`config.mk`:
```
export PLATFORM = ihp-sg13g2
export DESIGN_NAME = if_fetch
export DESIGN_NICKNAME = d
export VERILOG_FILES = /design/src/rtl/if_fetch.sv
export SDC_FILE = /design/constraint.sdc
export NUM_CORES = 1
export LEC_CHECK = 0
export BUFFER_PORTS_ARGS = -buffer_cell sg13g2_buf_2
export CORE_MARGIN = 30
export CORE_UTILIZATION = 59
export CTS_CLUSTER_SIZE = 6
export DETAILED_ROUTE_END_ITERATION = 8
export GPL_ROUTABILITY_DRIVEN = 0
export PLACE_DENSITY = 0.86
export SLEW_MARGIN = 30
export SYNTH_ARGS = -nofsm -noshare
export SYNTH_HDL_FRONTEND = slang
export SYNTH_SLANG_ARGS = --single-unit
```
`constraint.sdc`:
```
create_clock -name clk -period 1.97 [get_ports clk]
set_input_delay 0.394 -clock clk [delete_from_list [all_inputs] [get_ports clk]]
set_output_delay 0.394 -clock clk [all_outputs]
set_load 0.01 [all_outputs]
```
`src/rtl/if_fetch.sv`:
```
`default_nettype none
// ============================================================================
// Module   : if_fetch
// Purpose  : Instruction fetch stage. Owns the PC, issues in-order word
//            requests to instruction memory, buffers responses in an
//            in-order queue and hands {inst, inst_addr} pairs to if_id.
//            Redirects from execute flush queued and in-flight fetches.
// Revision : 1.0 - initial release
// ----------------------------------------------------------------------------
// Parameters
//   RESET_PC     first fetch address after reset
//   DEPTH        queue entries + outstanding requests (power of two, >= 2)
// Ports
//   clk          clock, rising edge
//   rst_n        asynchronous active-low reset
//   jump_en_i    redirect request          jump_addr_i  redirect target
//   req_valid_o  fetch request valid       req_addr_o   fetch address
//   req_ready_i  memory accepts request
//   rsp_valid_i  memory response valid     rsp_data_i   instruction word
//   inst_valid_o pair valid to if_id       inst_o       instruction
//   inst_addr_o  PC of inst_o              inst_ready_i if_id accepts pair
// Configuration macro
//   FETCH_BYPASS_EN  when defined, a response arriving into an empty queue
//                    with if_id ready is forwarded combinationally.
// ============================================================================
module if_fetch #(
  parameter logic [31:0] RESET_PC = 32'h8000_0000,
  parameter int unsigned DEPTH    = 4
) (
  input  logic        clk,
  input  logic        rst_n,
  input  logic        jump_en_i,
  input  logic [31:0] jump_addr_i,
  output logic        req_valid_o,
  output logic [31:0] req_addr_o,
  input  logic        req_ready_i,
  input  logic        rsp_valid_i,
  input  logic [31:0] rsp_data_i,
  output logic        inst_valid_o,
  output logic [31:0] inst_o,
  output logic [31:0] inst_addr_o,
  input  logic        inst_ready_i
);

  localparam int unsigned c_aw = $clog2(DEPTH);
  localparam int unsigned c_cw = c_aw + 1;
  localparam logic [31:0] c_nop = 32'h0000_0013;
  localparam logic [c_cw:0] c_depth = (c_cw + 1)'(DEPTH);

  typedef enum logic [1:0] {
    ST_WAIT  = 2'd0,
    ST_RUN   = 2'd1,
    ST_FLUSH = 2'd2
  } state_t;

  // --------------------------------------------------------------------------
  // State
  // --------------------------------------------------------------------------
  state_t            state_q, state_d;
  logic [31:0]       pc_q, pc_d;
  // inflight counts every accepted request without a response yet, including
  // the stale ones that will be discarded after a redirect.
  logic [c_cw-1:0]   inflight_q, inflight_d;
  logic [c_cw-1:0]   discard_q, discard_d;
  logic [c_cw-1:0]   occ_q, occ_d;

  // Pending-address FIFO: holds addresses of live (non-stale) requests only.
  logic [31:0]       pend_mem_q [DEPTH];
  logic [c_aw-1:0]   pend_wr_q, pend_wr_d;
  logic [c_aw-1:0]   pend_rd_q, pend_rd_d;

  // Response queue of {addr, inst} pairs.
  logic [31:0]       q_addr_q [DEPTH];
  logic [31:0]       q_data_q [DEPTH];
  logic [c_aw-1:0]   q_wr_q, q_wr_d;
  logic [c_aw-1:0]   q_rd_q, q_rd_d;

  // --------------------------------------------------------------------------
  // Combinational control
  // --------------------------------------------------------------------------
  logic        w_credit;
  logic        w_req_fire;
  logic        w_rsp_fire;
  logic        w_rsp_live;
  logic        w_q_valid;
  logic        w_bypass;
  logic        w_push;
  logic        w_pop;
  logic [31:0] w_rsp_addr;
  logic        w_unused_jump_lsbs;

  // Credit uses registered counts only, so a pop this cycle frees a slot
  // next cycle and the request channel never depends on inst_ready_i.
  assign w_credit    = ({1'b0, inflight_q} + {1'b0, occ_q}) < c_depth;
  assign req_valid_o = (state_q != ST_WAIT) & ~jump_en_i & w_credit;
  assign req_addr_o  = pc_q;
  assign w_req_fire  = req_valid_o & req_ready_i;

  // A response with nothing outstanding is a protocol error and is ignored.
  assign w_rsp_fire  = rsp_valid_i & (inflight_q != '0);
  // A live response belongs to a request issued after the last redirect.
  // Responses landing in a redirect cycle are dropped as well.
  assign w_rsp_live  = w_rsp_fire & (discard_q == '0) & ~jump_en_i;
  assign w_rsp_addr  = pend_mem_q[pend_rd_q];

  assign w_q_valid   = (occ_q != '0);
  assign w_pop       = w_q_valid & inst_ready_i;
  assign w_push      = w_rsp_live & ~w_bypass;

  // Low address bits of the redirect target are forced to zero.
  assign w_unused_jump_lsbs = ^jump_addr_i[1:0];

  // --------------------------------------------------------------------------
  // Output path
  // --------------------------------------------------------------------------
`ifdef FETCH_BYPASS_EN
  // Forward a live response straight to if_id when nothing is queued ahead
  // of it and if_id takes it this cycle; the pair is never written.
  assign w_bypass     = w_rsp_live & ~w_q_valid & inst_ready_i;
  assign inst_valid_o = w_q_valid | w_bypass;
  assign inst_o       = w_q_valid ? q_data_q[q_rd_q] :
                        (w_bypass ? rsp_data_i : c_nop);
  assign inst_addr_o  = w_q_valid ? q_addr_q[q_rd_q] :
                        (w_bypass ? w_rsp_addr : 32'h0000_0000);
`else
  assign w_bypass     = 1'b0;
  assign inst_valid_o = w_q_valid;
  assign inst_o       = w_q_valid ? q_data_q[q_rd_q] : c_nop;
  assign inst_addr_o  = w_q_valid ? q_addr_q[q_rd_q] : 32'h0000_0000;
`endif

  // --------------------------------------------------------------------------
  // Next-state logic
  // --------------------------------------------------------------------------
  always_comb begin
    state_d    = state_q;
    pc_d       = pc_q;
    inflight_d = inflight_q;
    discard_d  = discard_q;
    occ_d      = occ_q;
    pend_wr_d  = pend_wr_q;
    pend_rd_d  = pend_rd_q;
    q_wr_d     = q_wr_q;
    q_rd_d     = q_rd_q;

    if (w_req_fire) begin
      pc_d       = pc_q + 32'd4;
      inflight_d = inflight_d + c_cw'(1);
      pend_wr_d  = pend_wr_q + c_aw'(1);
    end

    if (w_rsp_fire) begin
      inflight_d = inflight_d - c_cw'(1);
    end

    // Stale responses have no entry in the pending FIFO (it was cleared on
    // the redirect), so only live responses advance its read pointer.
    if (w_rsp_live) begin
      pend_rd_d = pend_rd_q + c_aw'(1);
    end

    if (w_rsp_fire && (discard_q != '0)) begin
      discard_d = discard_q - c_cw'(1);
    end

    if (w_push) begin
      q_wr_d = q_wr_q + c_aw'(1);
    end
    if (w_pop) begin
      q_rd_d = q_rd_q + c_aw'(1);
    end
    occ_d = occ_q + c_cw'(w_push) - c_cw'(w_pop);

    case (state_q)
      ST_WAIT:  state_d = ST_RUN;
      ST_FLUSH: if (discard_d == '0) state_d = ST_RUN;
      default:  state_d = state_q;
    endcase

    // Redirect overrides everything above. No request can be accepted in a
    // redirect cycle, so inflight_d here is inflight minus this response.
    if (jump_en_i) begin
      pc_d      = {jump_addr_i[31:2], 2'b00};
      discard_d = inflight_d;
      pend_wr_d = '0;
      pend_rd_d = '0;
      q_wr_d    = '0;
      q_rd_d    = '0;
      occ_d     = '0;
      state_d   = (inflight_d != '0) ? ST_FLUSH : ST_RUN;
    end
  end

  // --------------------------------------------------------------------------
  // Registers
  // --------------------------------------------------------------------------
  always_ff @(posedge clk or negedge rst_n) begin
    if (!rst_n) begin
      state_q    <= ST_WAIT;
      pc_q       <= RESET_PC;
      inflight_q <= '0;
      discard_q  <= '0;
      occ_q      <= '0;
      pend_wr_q  <= '0;
      pend_rd_q  <= '0;
      q_wr_q     <= '0;
      q_rd_q     <= '0;
    end else begin
      state_q    <= state_d;
      pc_q       <= pc_d;
      inflight_q <= inflight_d;
      discard_q  <= discard_d;
      occ_q      <= occ_d;
      pend_wr_q  <= pend_wr_d;
      pend_rd_q  <= pend_rd_d;
      q_wr_q     <= q_wr_d;
      q_rd_q     <= q_rd_d;
    end
  end

  // Storage arrays need no reset: validity is tracked by the pointers and
  // counters above.
  always_ff @(posedge clk) begin
    if (w_req_fire) begin
      pend_mem_q[pend_wr_q] <= req_addr_o;
    end
    if (w_push) begin
      q_addr_q[q_wr_q] <= w_rsp_addr;
      q_data_q[q_wr_q] <= rsp_data_i;
    end
  end

endmodule
`default_nettype wire

```
==> summary.md, run 1 <==
| Metric | Value |
|---|---|
| RSZ-0062 raised after global routing | false |
| Area of the die | 0.0940 mm² |
| Share of cells above drive strength 1 | 15.8% |
| Slew HR | 86.4% |
| Initial antenna violation count | 0 |
| Min-delay src | jump_addr_i[10] |
| Tap cells | 0 |
| Post-synthesis compound-gate area fraction | 1.84% |
| Status | complete, but fails checks |
| Post-synthesis sequential area ratio | 56.9% |
| Initial core utilization | 59.3% |
| Commonest cells in the netlist | 417 x dfrbpq_1, 365 x mux2_1, 92 x mux4_1 |
| CP max FO | 7 |
| Distinct cell type count after synthesis | 36 |
| Setup crit end kind | primary output |
| Mux share of post-synthesis cell area | 28.2% |
| Antenna cells | 0 |
| Post-synth design cell area | 0.0359 mm² |
| Synth warn | 1 |
| Number of buffers created by CTS | 87 |
| Worst-margin pin slew | 0.341 ns |
| Max clock buf depth | 3 |
| Die Ht | 307 µm |
| Vias in the first global route | 13700 |
| Reg2Reg Setup Slack | 0.30 ns |
| Setup CP Type | reg -> out |
| Min Hold Slack | 0.168 ns |
| Hold/Removal Path Class | in -> reg |
| Setup TNS | 0 ns |
| Critical Path AT | 1.47 ns |
| Hold Path Depth | 3 |
| Post-synthesis area per instance | 25.8 µm² |
| Number of remaining DRC errors | 0 |
| Final hold violation count | 0 |
| Reg2reg path depth | 7 |
| Worst setup SP type | register |
| Clock root buffer | buf_8 |
| I/O pin total | 168 |
| HPWL Detailed | 48200 µm |
| Clock sink count | 417 |
| Input/output buffers | 161 |
| Total Wirelength | 67100 µm |
| Total power per unit cell area | 725 mW/mm² |
| DR WL/cell | 32.8 µm |
| Peak Freq | 538 MHz |
| Post-synthesis xor/xnor area fraction | 0.850% |
| Largest area contributor in the netlist | dfrbpq_1 |
| Worst setup path startpoint | q_rd_q[0]$_DFFE_PN0P_ |
| R2r endpoint | pend_mem_q[3][11]$_DFFE_PP_ |
| Initial drt markers | 585 |
| Max-fanout violation count | 1 |
| Mapped Cells | 1392 |
| Top area cells in the synthesized netlist | dfrbpq_1 57%, mux2_1 18%, mux4_1 9.8%, and2_1 1.6%, buf_8 1.4% |
| Setup Skew | 0.00895 ns |
| Setup violators final | 0 |
| Most frequent cell after synthesis | dfrbpq_1 |
| Final nets | 2103 |
| Post-synthesis simple-gate area fraction | 6.79% |
| LEAKAGE | 1.42 µW |
| Latest clock arrival within the worst-skew pair | 0.40 ns |
| Post-DRT Antenna Nets | 0 |
| Core area | 0.0605 mm² |
| Clock period minus worst slack | 1.86 ns |
| GRT Total Usage | 9.25% |
| Failing checks | fanout limit |
| H-tree depth | 4 |
| Worst reg2reg startpoint | occ_q[2]$_DFF_PN0_ |
| Worst vdd ir | 6850 µV |
| Flops & latches, synth | 417 |
| Std cell rows | 65 |
| Grt ovf | 0 |
| Slowest cell on the critical path | dfrbpq_1 |
| Hold Path End | req_addr_o[10]$_DFFE_PN0P_ |
| Max stage delay on crit path | 0.25 ns |
| Pins Over Slew Limit | 0 |
| Critical-path cell list | buf_4 > buf_4 > mux4_1 > and2_1 > buf_2 |
| Yosys top cell area share | 56.9% |
| Reg clk slew, reported paths | 0.02 ns |
| Drt via density | 6.16 |
| Total power | 32000 µW |
| Die Wd | 307 µm |
| Area grow syn2layout | 23.0% |
| Synth Flop Type | dfrbpq_1 |
| Final period util | 94.4% |
| CP most frequent cell | buf_4 |
| DR pass1 iterations | 4 |
| First-pass GRT wire length | 102000 µm |
| Layout Utilization | 72.9% |
| CP required | 1.58 ns |
| Main combinational cell family by area after synthesis | multiplexers |
| CTS tree | built |
| DR vias | 12600 |
| MaxCap Viol Count | 0 |
| Largest net degree at the start of global routing | 17 |
registers in the layout (all words and copies together), names as in the netlist:
register    count
q_data_q      128
req_addr_o     30
state_q         2
q_rd_q          2
q_addr_q      120
inflight_q      3
pend_wr_q       2
pend_rd_q       2
q_wr_q          2
occ_q           3
pend_mem_q    120
discard_q       3
final cells by class:
class / count / area [µm²]
multi-input cells: 805 / 13500
tie cells: 372 / 2700
inverters: 19 / 103
flip-flops and latches: 417 / 20400
fillers: 2204 / 16400
repair buffers: 331 / 2940
clock buffers: 98 / 4400
power breakdown:
group | internal, µW | switching, µW
combinational | 3330 | 2380
sequential | 15100 | 1060
clock | 7130 | 2940
total | 25600 | 6380
layer usage:
metal / GRT usage [%] / vias up / wire length [µm]
Metal1: - / 6366 / -
Metal2: 23.1 / 5955 / 36100
Metal3: 14.6 / 254 / 29400
Metal4: 0.186 / 2 / 1600
Metal5: 0 / - / 11
worst max-delay path, delay by kind of cell (launching register included):
kind	cells	cell delay, ns
muxes	1	0.25
and+or+nand+nor	1	0.10
DFF	1	0.25
buffers and inverters	3	0.48
logic make-up (layout without fill, tap and decap cells):
family                 Yosys count  in the layout
AO/OA/AOI/OAI                   68             68
XOR/XNOR                        21             21
buffers and inverters          168            448
flip-flops                     417            417
multiplexers                   457            457
other                            2            372
AND/OR/NAND/NOR                259            259
per-stage QoR:
step	instances	instance area, µm²	worst slack, ns
after global routing	2042	44100	0.000173
final	2042	44100	0.110
after floorplan	1762	38600	0.446
after detailed placement	1943	39700	0.153
after CTS	2042	44100	0.0339
after global placement	1943	39700	0.167
timing repair:
item,CTS,global route
setup endpoints to repair,23,18
resized for setup,8,6
hold buffers,0,0
pin swaps,1,0
setup buffers,1,0
worst max-delay path by stage:
stage	endpoint	slack, ns	depth (start not counted)
2_1_floorplan	q_addr_q[0][11]$_DFFE_PP_	0.45	9
3_3_place_gp	q_data_q[2][4]$_DFFE_PP_	0.17	7
3_5_place_dp	pend_mem_q[3][9]$_DFFE_PP_	0.15	8
4_1_cts	inst_addr_o[31]	0.03	5
5_1_grt	inst_addr_o[18]	0.0002	5
6_report	inst_addr_o[30]	0.11	5
cells in the final DEF, fill, tap and decap left out, types with 6 or more instances in the layout:
| master | count |
|---|---|
| a21oi_1 | 8 |
| a22oi_1 | 11 |
| and2_1 | 63 |
| buf_1 | 115 |
| buf_16 | 96 |
| buf_2 | 197 |
| buf_4 | 14 |
| buf_8 | 7 |
| dfrbpq_1 | 416 |
| inv_1 | 19 |
| mux2_1 | 365 |
| mux4_1 | 92 |
| nand2_1 | 44 |
| nand2b_1 | 10 |
| nand3_1 | 28 |
| nand4_1 | 16 |
| nor2_1 | 30 |
| nor2b_1 | 8 |
| nor3_1 | 6 |
| nor4_1 | 15 |
| o21ai_1 | 43 |
| or2_1 | 9 |
| or4_1 | 7 |
| tiehi | 368 |
| xnor2_1 | 14 |
| xor2_1 | 7 |
Note: power is estimated with default switching activity, not from simulation.
==> run 2, diff against run 1 <==
CELL_PAD_IN_SITES_DETAIL_PLACEMENT = 0   (was unset)
CELL_PAD_IN_SITES_GLOBAL_PLACEMENT = 1   (was unset)
CORE_UTILIZATION = 30   (was 59)
PLACE_DENSITY = 0.56   (was 0.86)
SKIP_CTS_REPAIR_TIMING = 1   (was unset)
==> run 2 against run 1 <==
Effect of this change:
- the flow still finishes with violations (fanout limit)
- sequential power barely moved
- cell count grew 0.83%
- clock-buffer cell count unchanged
- combinational power about the same
- via count decreased by 5.2%
- non-clock buffer count increased by 17
- worst hold slack improved by 0.058 ns
- routed wire length is 8.8% higher
- register-to-register slack is essentially flat
- flip-flop and latch count did not move
- sequential share of layout area down 0.43 points
- maximum frequency rose by 2.0%
==> summary.md, run 2 (same netlist as run 1, synthesis figures left out) <==
| Metric | Value |
|---|---|
| Status | complete, but fails checks (unchanged) |
| Failing checks | fanout limit (unchanged) |
| DR WL/cell | 35.4 µm (was 32.8 µm) |
| Worst-margin pin slew | 0.529 ns (was 0.341 ns) |
| DP Worst Slack | 0.0238 ns (was 0.153 ns) |
| RSZ-0062 raised after global routing | false (unchanged) |
| Peak Freq | 548 MHz (was 538 MHz) |
| Max clock buf depth | 3 (unchanged) |
| Slew HR | 78.9% (was 86.4%) |
| H-tree depth | 4 (unchanged) |
| Max reg flops | 128 (unchanged) |
| Largest net degree at the start of global routing | 17 (unchanged) |
| Commonest non-fill, non-tap cell in the layout | dfrbpq_1 (unchanged) |
| Critical Path AT | 1.43 ns (was 1.47 ns) |
| CP required | 1.58 ns (about the same) |
| Tap cells | 0 (unchanged) |
| CP most frequent cell | buf_2 (was buf_4) |
| Pins Over Slew Limit | 0 (unchanged) |
| Final period util | 92.6% (was 94.4%) |
| Worst setup SP type | register (unchanged) |
| Metal4 wire length | 609 µm (was 1600 µm) |
| Input/output buffers | 161 (unchanged) |
| Share of cells above drive strength 1 | 16.9% (was 15.8%) |
| MaxCap Viol Count | 0 (unchanged) |
| Post-DRT Antenna Nets | 0 (unchanged) |
| Setup Skew | 0.0120 ns (was 0.00895 ns) |
| Max-fanout violation count | 1 (unchanged) |
| Initial core utilization | 30.2% (was 59.3%) |
| Critical-path cell list | a22oi_1 > or2_1 > buf_1 > buf_2 > and2_1 > buf_2 (was buf_4 > buf_4 > mux4_1 > and2_1 > buf_2) |
| Setup crit end kind | primary output (unchanged) |
| Placed Cells incl. Taps | 1960 (was 1943) |
| Reg2Reg Setup Slack | 0.29 ns (was 0.30 ns) |
| LEAKAGE | 4.95 µW (was 1.42 µW) |
| Die Wd | 406 µm (was 307 µm) |
| DR pass1 iterations | 4 (unchanged) |
| Slowest cell on the critical path | dfrbpq_1 (unchanged) |
| Setup violators final | 0 (unchanged) |
| Hold/Removal Path Class | in -> reg (unchanged) |
| Clock sink count | 417 (unchanged) |
| Initial drt markers | 344 (was 585) |
| Most frequent cells in the layout | 416 x dfrbpq_1, 368 x tiehi, 365 x mux2_1, 207 x buf_2, 105 x buf_1 (was 416 x dfrbpq_1, 368 x tiehi, 365 x mux2_1, 197 x buf_2, 115 x buf_1) |
| Drt via density | 5.79 (was 6.16) |
| Final hold violation count | 0 (unchanged) |
| Area grow syn2layout | 24.1% (was 23.0%) |
| Final worst slack | 0.147 ns (was 0.110 ns) |
| Total power per unit cell area | 718 mW/mm² (was 725 mW/mm²) |
| Clock root buffer | buf_16 (was buf_8) |
| Std cell rows | 91 (was 65) |
| Vias in the first global route | 13500 (was 13700) |
| Fill cells | 7185 (was 2204) |
| Worst reg2reg startpoint | inflight_q[1]$_DFF_PN0_ (was occ_q[2]$_DFF_PN0_) |
| Number of remaining DRC errors | 0 (unchanged) |
| Total power | 32000 µW (about the same) |
| Hold Path Depth | 3 (unchanged) |
| Min-delay src | jump_addr_i[8] (was jump_addr_i[10]) |
| Total Wirelength | 72900 µm (was 67100 µm) |
| First-pass GRT wire length | 107000 µm (was 102000 µm) |
| Final nets | 2120 (was 2103) |
| Reg clk slew, reported paths | 0.02 ns (about the same) |
| Grt ovf | 0 (unchanged) |
| HPWL Detailed | 55600 µm (was 48200 µm) |
| Reg2reg path depth | 6 (was 7) |
| Hold Path End | req_addr_o[8]$_DFFE_PN0P_ (was req_addr_o[10]$_DFFE_PN0P_) |
| Initial antenna violation count | 2 (was 0) |
| Largest regs | q_data_q (128), pend_mem_q (120), q_addr_q (120) (unchanged) |
| Layout Utilization | 37.5% (was 72.9%) |
| R2r endpoint | q_addr_q[1][28]$_DFFE_PP_ (was pend_mem_q[3][11]$_DFFE_PP_) |
| Worst vdd ir | 9550 µV (was 6850 µV) |
| CTS tree | built (unchanged) |
| I/O pin total | 168 (unchanged) |
| Final Non-Filler Cells | 2059 (was 2042) |
| Die Ht | 406 µm (was 307 µm) |
| GRT Total Usage | 5.78% (was 9.25%) |
| Latest clock arrival within the worst-skew pair | 0.33 ns (was 0.40 ns) |
| Min Hold Slack | 0.226 ns (was 0.168 ns) |
| DR vias | 11900 (was 12600) |
| Clock period minus worst slack | 1.82 ns (was 1.86 ns) |
| Area of the die | 0.165 mm² (was 0.0940 mm²) |
| Register with the most flip-flops | q_data_q (unchanged) |
| Antenna cells | 0 (unchanged) |
| Max stage delay on crit path | 0.25 ns (about the same) |
| Routed wl Metal3 | 34500 µm (was 29400 µm) |
| Metal2 wire length | 37800 µm (was 36100 µm) |
| Number of buffers created by CTS | 87 (unchanged) |
| Core area | 0.119 mm² (was 0.0605 mm²) |
| CP max FO | 8 (was 7) |
| Setup CP Type | reg -> out (unchanged) |
==> run 2: changes by cell type in the layout (fill, tap and decap cells not counted), sizes merged <==
cell and change:
buf +17
==> run 2: how the worst max path moves through the flow <==
stage	end	slack [ns]	from
2_1_floorplan	q_addr_q[0][11]$_DFFE_PP_	0.45	rsp_valid_i
3_3_place_gp	q_data_q[1][31]$_DFFE_PP_	0.09	rsp_valid_i
3_5_place_dp	q_data_q[1][29]$_DFFE_PP_	0.02	rsp_valid_i
4_1_cts	inst_addr_o[3]	-0.10	q_rd_q[0]$_DFFE_PN0P_
5_1_grt	inst_o[23]	0.01	q_rd_q[1]$_DFFE_PN0P_
6_report	req_valid_o	0.15	occ_q[1]$_DFF_PN0_
==> run 2: per-stage QoR <==
step                cell area, µm²  setup TNS (ns)
CTS                          44500           -3.29
floorplan                    38600               0
detailed placement           40100               0
finish                       44500               0
global route                 44500               0
global placement             40100               0
==> run 2: critical path, delay by kind of cell (launching register included) <==
family                 cells  cell delay, ns
AOI/OAI and AO/OA          1            0.15
DFF                        1            0.25
and+or+nand+nor            2            0.24
buffers and inverters      3            0.46
==> run 2: final cells by class <==
cell class	instances	area, µm²	share of cell area, %
repair buffers	348	3330	7.49
tie cells	372	2700	6.06
inverters	19	103	0.232
clock buffers	98	4420	9.94
flip-flops and latches	417	20400	45.9
multi-input cells	805	13500	30.4
==> run 2: power breakdown <==
group          switching, µW  internal, µW  total (µW)
logic                   2340          3400        5740
registers                946         15100       16100
clock network           3000          7170       10200
total                   6290         25700       32000
==> run 2: metal layers <==
layer   global-route usage [%]  part of all wire, %  up-vias
Metal4                 0.00506                 0.83        2
Metal2                    13.3                   52     5434
Metal3                    10.1                   47       60
Metal1                       -                    -     6422
Metal5                       0                0.019        -
==> run 3, diff against run 2 <==
==> constraint.sdc (replaced) <==
create_clock -name clk -period 1.97 [get_ports clk]
set_input_delay 0.0985 -clock clk [delete_from_list [all_inputs] [get_ports clk]]
set_output_delay 0.0985 -clock clk [all_outputs]
set_load 0.01 [all_outputs]
==> run 3 against run 2 <==
Effect of this change:
- the flow still finishes with violations (fanout limit)
- utilization up 0.50 points
- clock skew is 0.0033 ns higher
- maximum frequency grew 4.7%
- cell count increased by 2.2%
- sequential share of layout area shrank 0.60 points
- total power up 0.16%
- routed wire length up 0.98%
- sequential power barely moved
- critical path type unchanged
- highest routed layer unchanged
==> summary.md, run 3 (same netlist as run 1, synthesis figures left out) <==
| Metric | Value |
|---|---|
| Status | complete, but fails checks (unchanged) |
| Failing checks | fanout limit (unchanged) |
| DR vias | 12200 (was 11900) |
| Final period util | 88.4% (was 92.6%) |
| Sw Ratio | 19.8% (was 19.7%) |
| H-tree depth | 4 (unchanged) |
| Number of buffers created by CTS | 87 (unchanged) |
| Clock period minus worst slack | 1.74 ns (was 1.82 ns) |
| CTS tree | built (unchanged) |
| First-pass GRT wire length | 107000 µm (about the same) |
| CP max FO | 8 (unchanged) |
| Die Ht | 406 µm (unchanged) |
| Area grow syn2layout | 25.7% (was 24.1%) |
| CP most frequent cell | buf_2 (unchanged) |
| Area of the die | 0.165 mm² (unchanged) |
| Logic pwr share | 18.1% (was 18.0%) |
| Register share of total power | 50.1% (was 50.2%) |
| GRT Total Usage | 5.79% (was 5.78%) |
| Slowest cell on the critical path | dfrbpq_1 (unchanged) |
| RSZ-0062 raised after global routing | false (unchanged) |
| Initial antenna violation count | 1 (was 2) |
| Setup Skew | 0.0153 ns (was 0.0120 ns) |
| Clock sink count | 417 (unchanged) |
| HPWL Detailed | 55400 µm (was 55600 µm) |
| Std cell rows | 91 (unchanged) |
| Max stage delay on crit path | 0.38 ns (was 0.25 ns) |
| LEAKAGE | 4.92 µW (was 4.95 µW) |
| Max reg flops | 128 (unchanged) |
| Input/output buffers | 161 (unchanged) |
| Setup CP Type | reg -> out (unchanged) |
| P_sw | 6350 µW (was 6290 µW) |
| Setup violators final | 0 (unchanged) |
| Initial drt markers | 419 (was 344) |
| Final nets | 2166 (was 2120) |
| Peak Freq | 574 MHz (was 548 MHz) |
| Antenna cells | 0 (unchanged) |
| MaxCap Viol Count | 0 (unchanged) |
| Critical Path AT | 1.64 ns (was 1.43 ns) |
| Tap cells | 0 (unchanged) |
| Reg2Reg Setup Slack | 0.29 ns (about the same) |
| Initial core utilization | 30.2% (unchanged) |
| Total power | 32000 µW (about the same) |
| Vias in the first global route | 13500 (about the same) |
| Pint | 25700 µW (about the same) |
| Commonest non-fill, non-tap cell in the layout | dfrbpq_1 (unchanged) |
| Reg clk slew, reported paths | 0.02 ns (about the same) |
| Worst setup SP type | register (unchanged) |
| DR WL/cell | 35.0 µm (was 35.4 µm) |
| Final hold violation count | 0 (unchanged) |
| Max clock buf depth | 3 (unchanged) |
| Critical-path cell list | buf_8 > buf_2 > mux4_1 > and2_1 > buf_2 (was a22oi_1 > or2_1 > buf_1 > buf_2 > and2_1 > buf_2) |
| Setup crit end kind | primary output (unchanged) |
| Die Wd | 406 µm (unchanged) |
| I/O pin total | 168 (unchanged) |
| Clock root buffer | buf_16 (unchanged) |
| Hold/Removal Path Class | in -> reg (unchanged) |
| Total power per unit cell area | 710 mW/mm² (was 718 mW/mm²) |
| Worst vdd ir | 12400 µV (was 9550 µV) |
| Total Wirelength | 73700 µm (was 72900 µm) |
| Fill cells | 7154 (was 7185) |
| Clock power frac | 31.9% (was 31.8%) |
| Drt via density | 5.79 (about the same) |
| Grt ovf | 0 (unchanged) |
| Share of cells above drive strength 1 | 15.4% (was 16.9%) |
| CP required | 1.87 ns (was 1.58 ns) |
| Largest net degree at the start of global routing | 17 (unchanged) |
| Number of remaining DRC errors | 0 (unchanged) |
| Register with the most flip-flops | q_data_q (unchanged) |
| Core area | 0.119 mm² (unchanged) |
| Pins Over Slew Limit | 0 (unchanged) |
| Post-DRT Antenna Nets | 0 (unchanged) |
| Largest regs | q_data_q (128), pend_mem_q (120), q_addr_q (120) (unchanged) |
| Worst-margin pin slew | 0.371 ns (was 0.529 ns) |
| Max-fanout violation count | 1 (unchanged) |
| Latest clock arrival within the worst-skew pair | 0.34 ns (was 0.33 ns) |
| Slew HR | 85.2% (was 78.9%) |
| Most frequent cells in the layout | 417 x dfrbpq_1, 368 x tiehi, 365 x mux2_1, 200 x buf_2, 123 x buf_1 (was 416 x dfrbpq_1, 368 x tiehi, 365 x mux2_1, 207 x buf_2, 105 x buf_1) |
| DR pass1 iterations | 6 (was 4) |
| Setup TNS | 0 ns (unchanged) |
## run 3: changes by cell type in the layout (fill, tap and decap cells not counted), sizes merged
cell / previous run / this run
dlygate4sd3: 0 / 52
buf: 446 / 440
## run 3: worst max-delay path: cells and delay by family (launching register included)
kind / cells / cell delay, ns
buf+inv: 3 / 0.50
mux: 1 / 0.33
flops: 1 / 0.38
simple gates: 1 / 0.11
## run 3: worst paths after layout
kind	depth (start not counted)	to	start
max reg2reg	7	q_data_q[2][24]$_DFFE_PP_	inflight_q[1]$_DFF_PN0_
min	4	req_addr_o[20]$_DFFE_PN0P_	jump_addr_i[20]
max in group asynchronous	4	occ_q[0]$_DFF_PN0_	rst_n
max	5	inst_addr_o[12]	q_rd_q[0]$_DFFE_PN0P_
min in group asynchronous	2	req_addr_o[24]$_DFFE_PN0P_	rst_n
min reg2reg	2	pend_mem_q[3][15]$_DFFE_PP_	pend_mem_q[3][15]$_DFFE_PP_
## run 3: metal layers
| layer | vias to the layer above | wire [µm] | global-route usage, % |
|---|---|---|---|
| Metal5 | - | 7 | 0 |
| Metal4 | 2 | 290 | 0 |
| Metal3 | 67 | 35300 | 10.2 |
| Metal2 | 5597 | 38000 | 13.1 |
| Metal1 | 6514 | - | - |
## run 3: per-stage QoR
step / util [%] / instance area, µm² / worst slack [ns] / cells / hold slack, ns
global route: 38.0 / 45100 / 0.0221 / 2105 / 0.00241
finish: 38.0 / 45100 / 0.229 / 2105 / 0.0174
detailed placement: 33.6 / 39800 / 0.287 / 1955 / 0.272
global placement: 33.6 / 39800 / 0.314 / 1955 / 0.265
floorplan: - / 38600 / 0.647 / 1762 / 0.196
CTS: 37.3 / 44300 / 0.0336 / 2053 / -0.165
## run 3: area by class of cell
| cell class | count | area [µm²] | share of cell area (%) |
|---|---|---|---|
| sequential | 417 | 20400 | 45.3 |
| timing repair buffer | 394 | 3920 | 8.70 |
| clock buffer | 98 | 4420 | 9.81 |
| multi-input combinational | 805 | 13500 | 30.0 |
| tie | 372 | 2700 | 5.98 |
| inverter | 19 | 105 | 0.233 |
## run 3: power groups by stage
| stage | Sequential, µW | Clock, µW | Combinational [µW] |
|---|---|---|---|
| floorplan | 15700 | 0 | 4450 |
| global route | 16200 | 10700 | 6390 |
| global placement | 16100 | 0 | 5810 |
| detailed placement | 16100 | 0 | 5850 |
| CTS | 16100 | 10300 | 5890 |
| finish | 16000 | 10200 | 5790 |
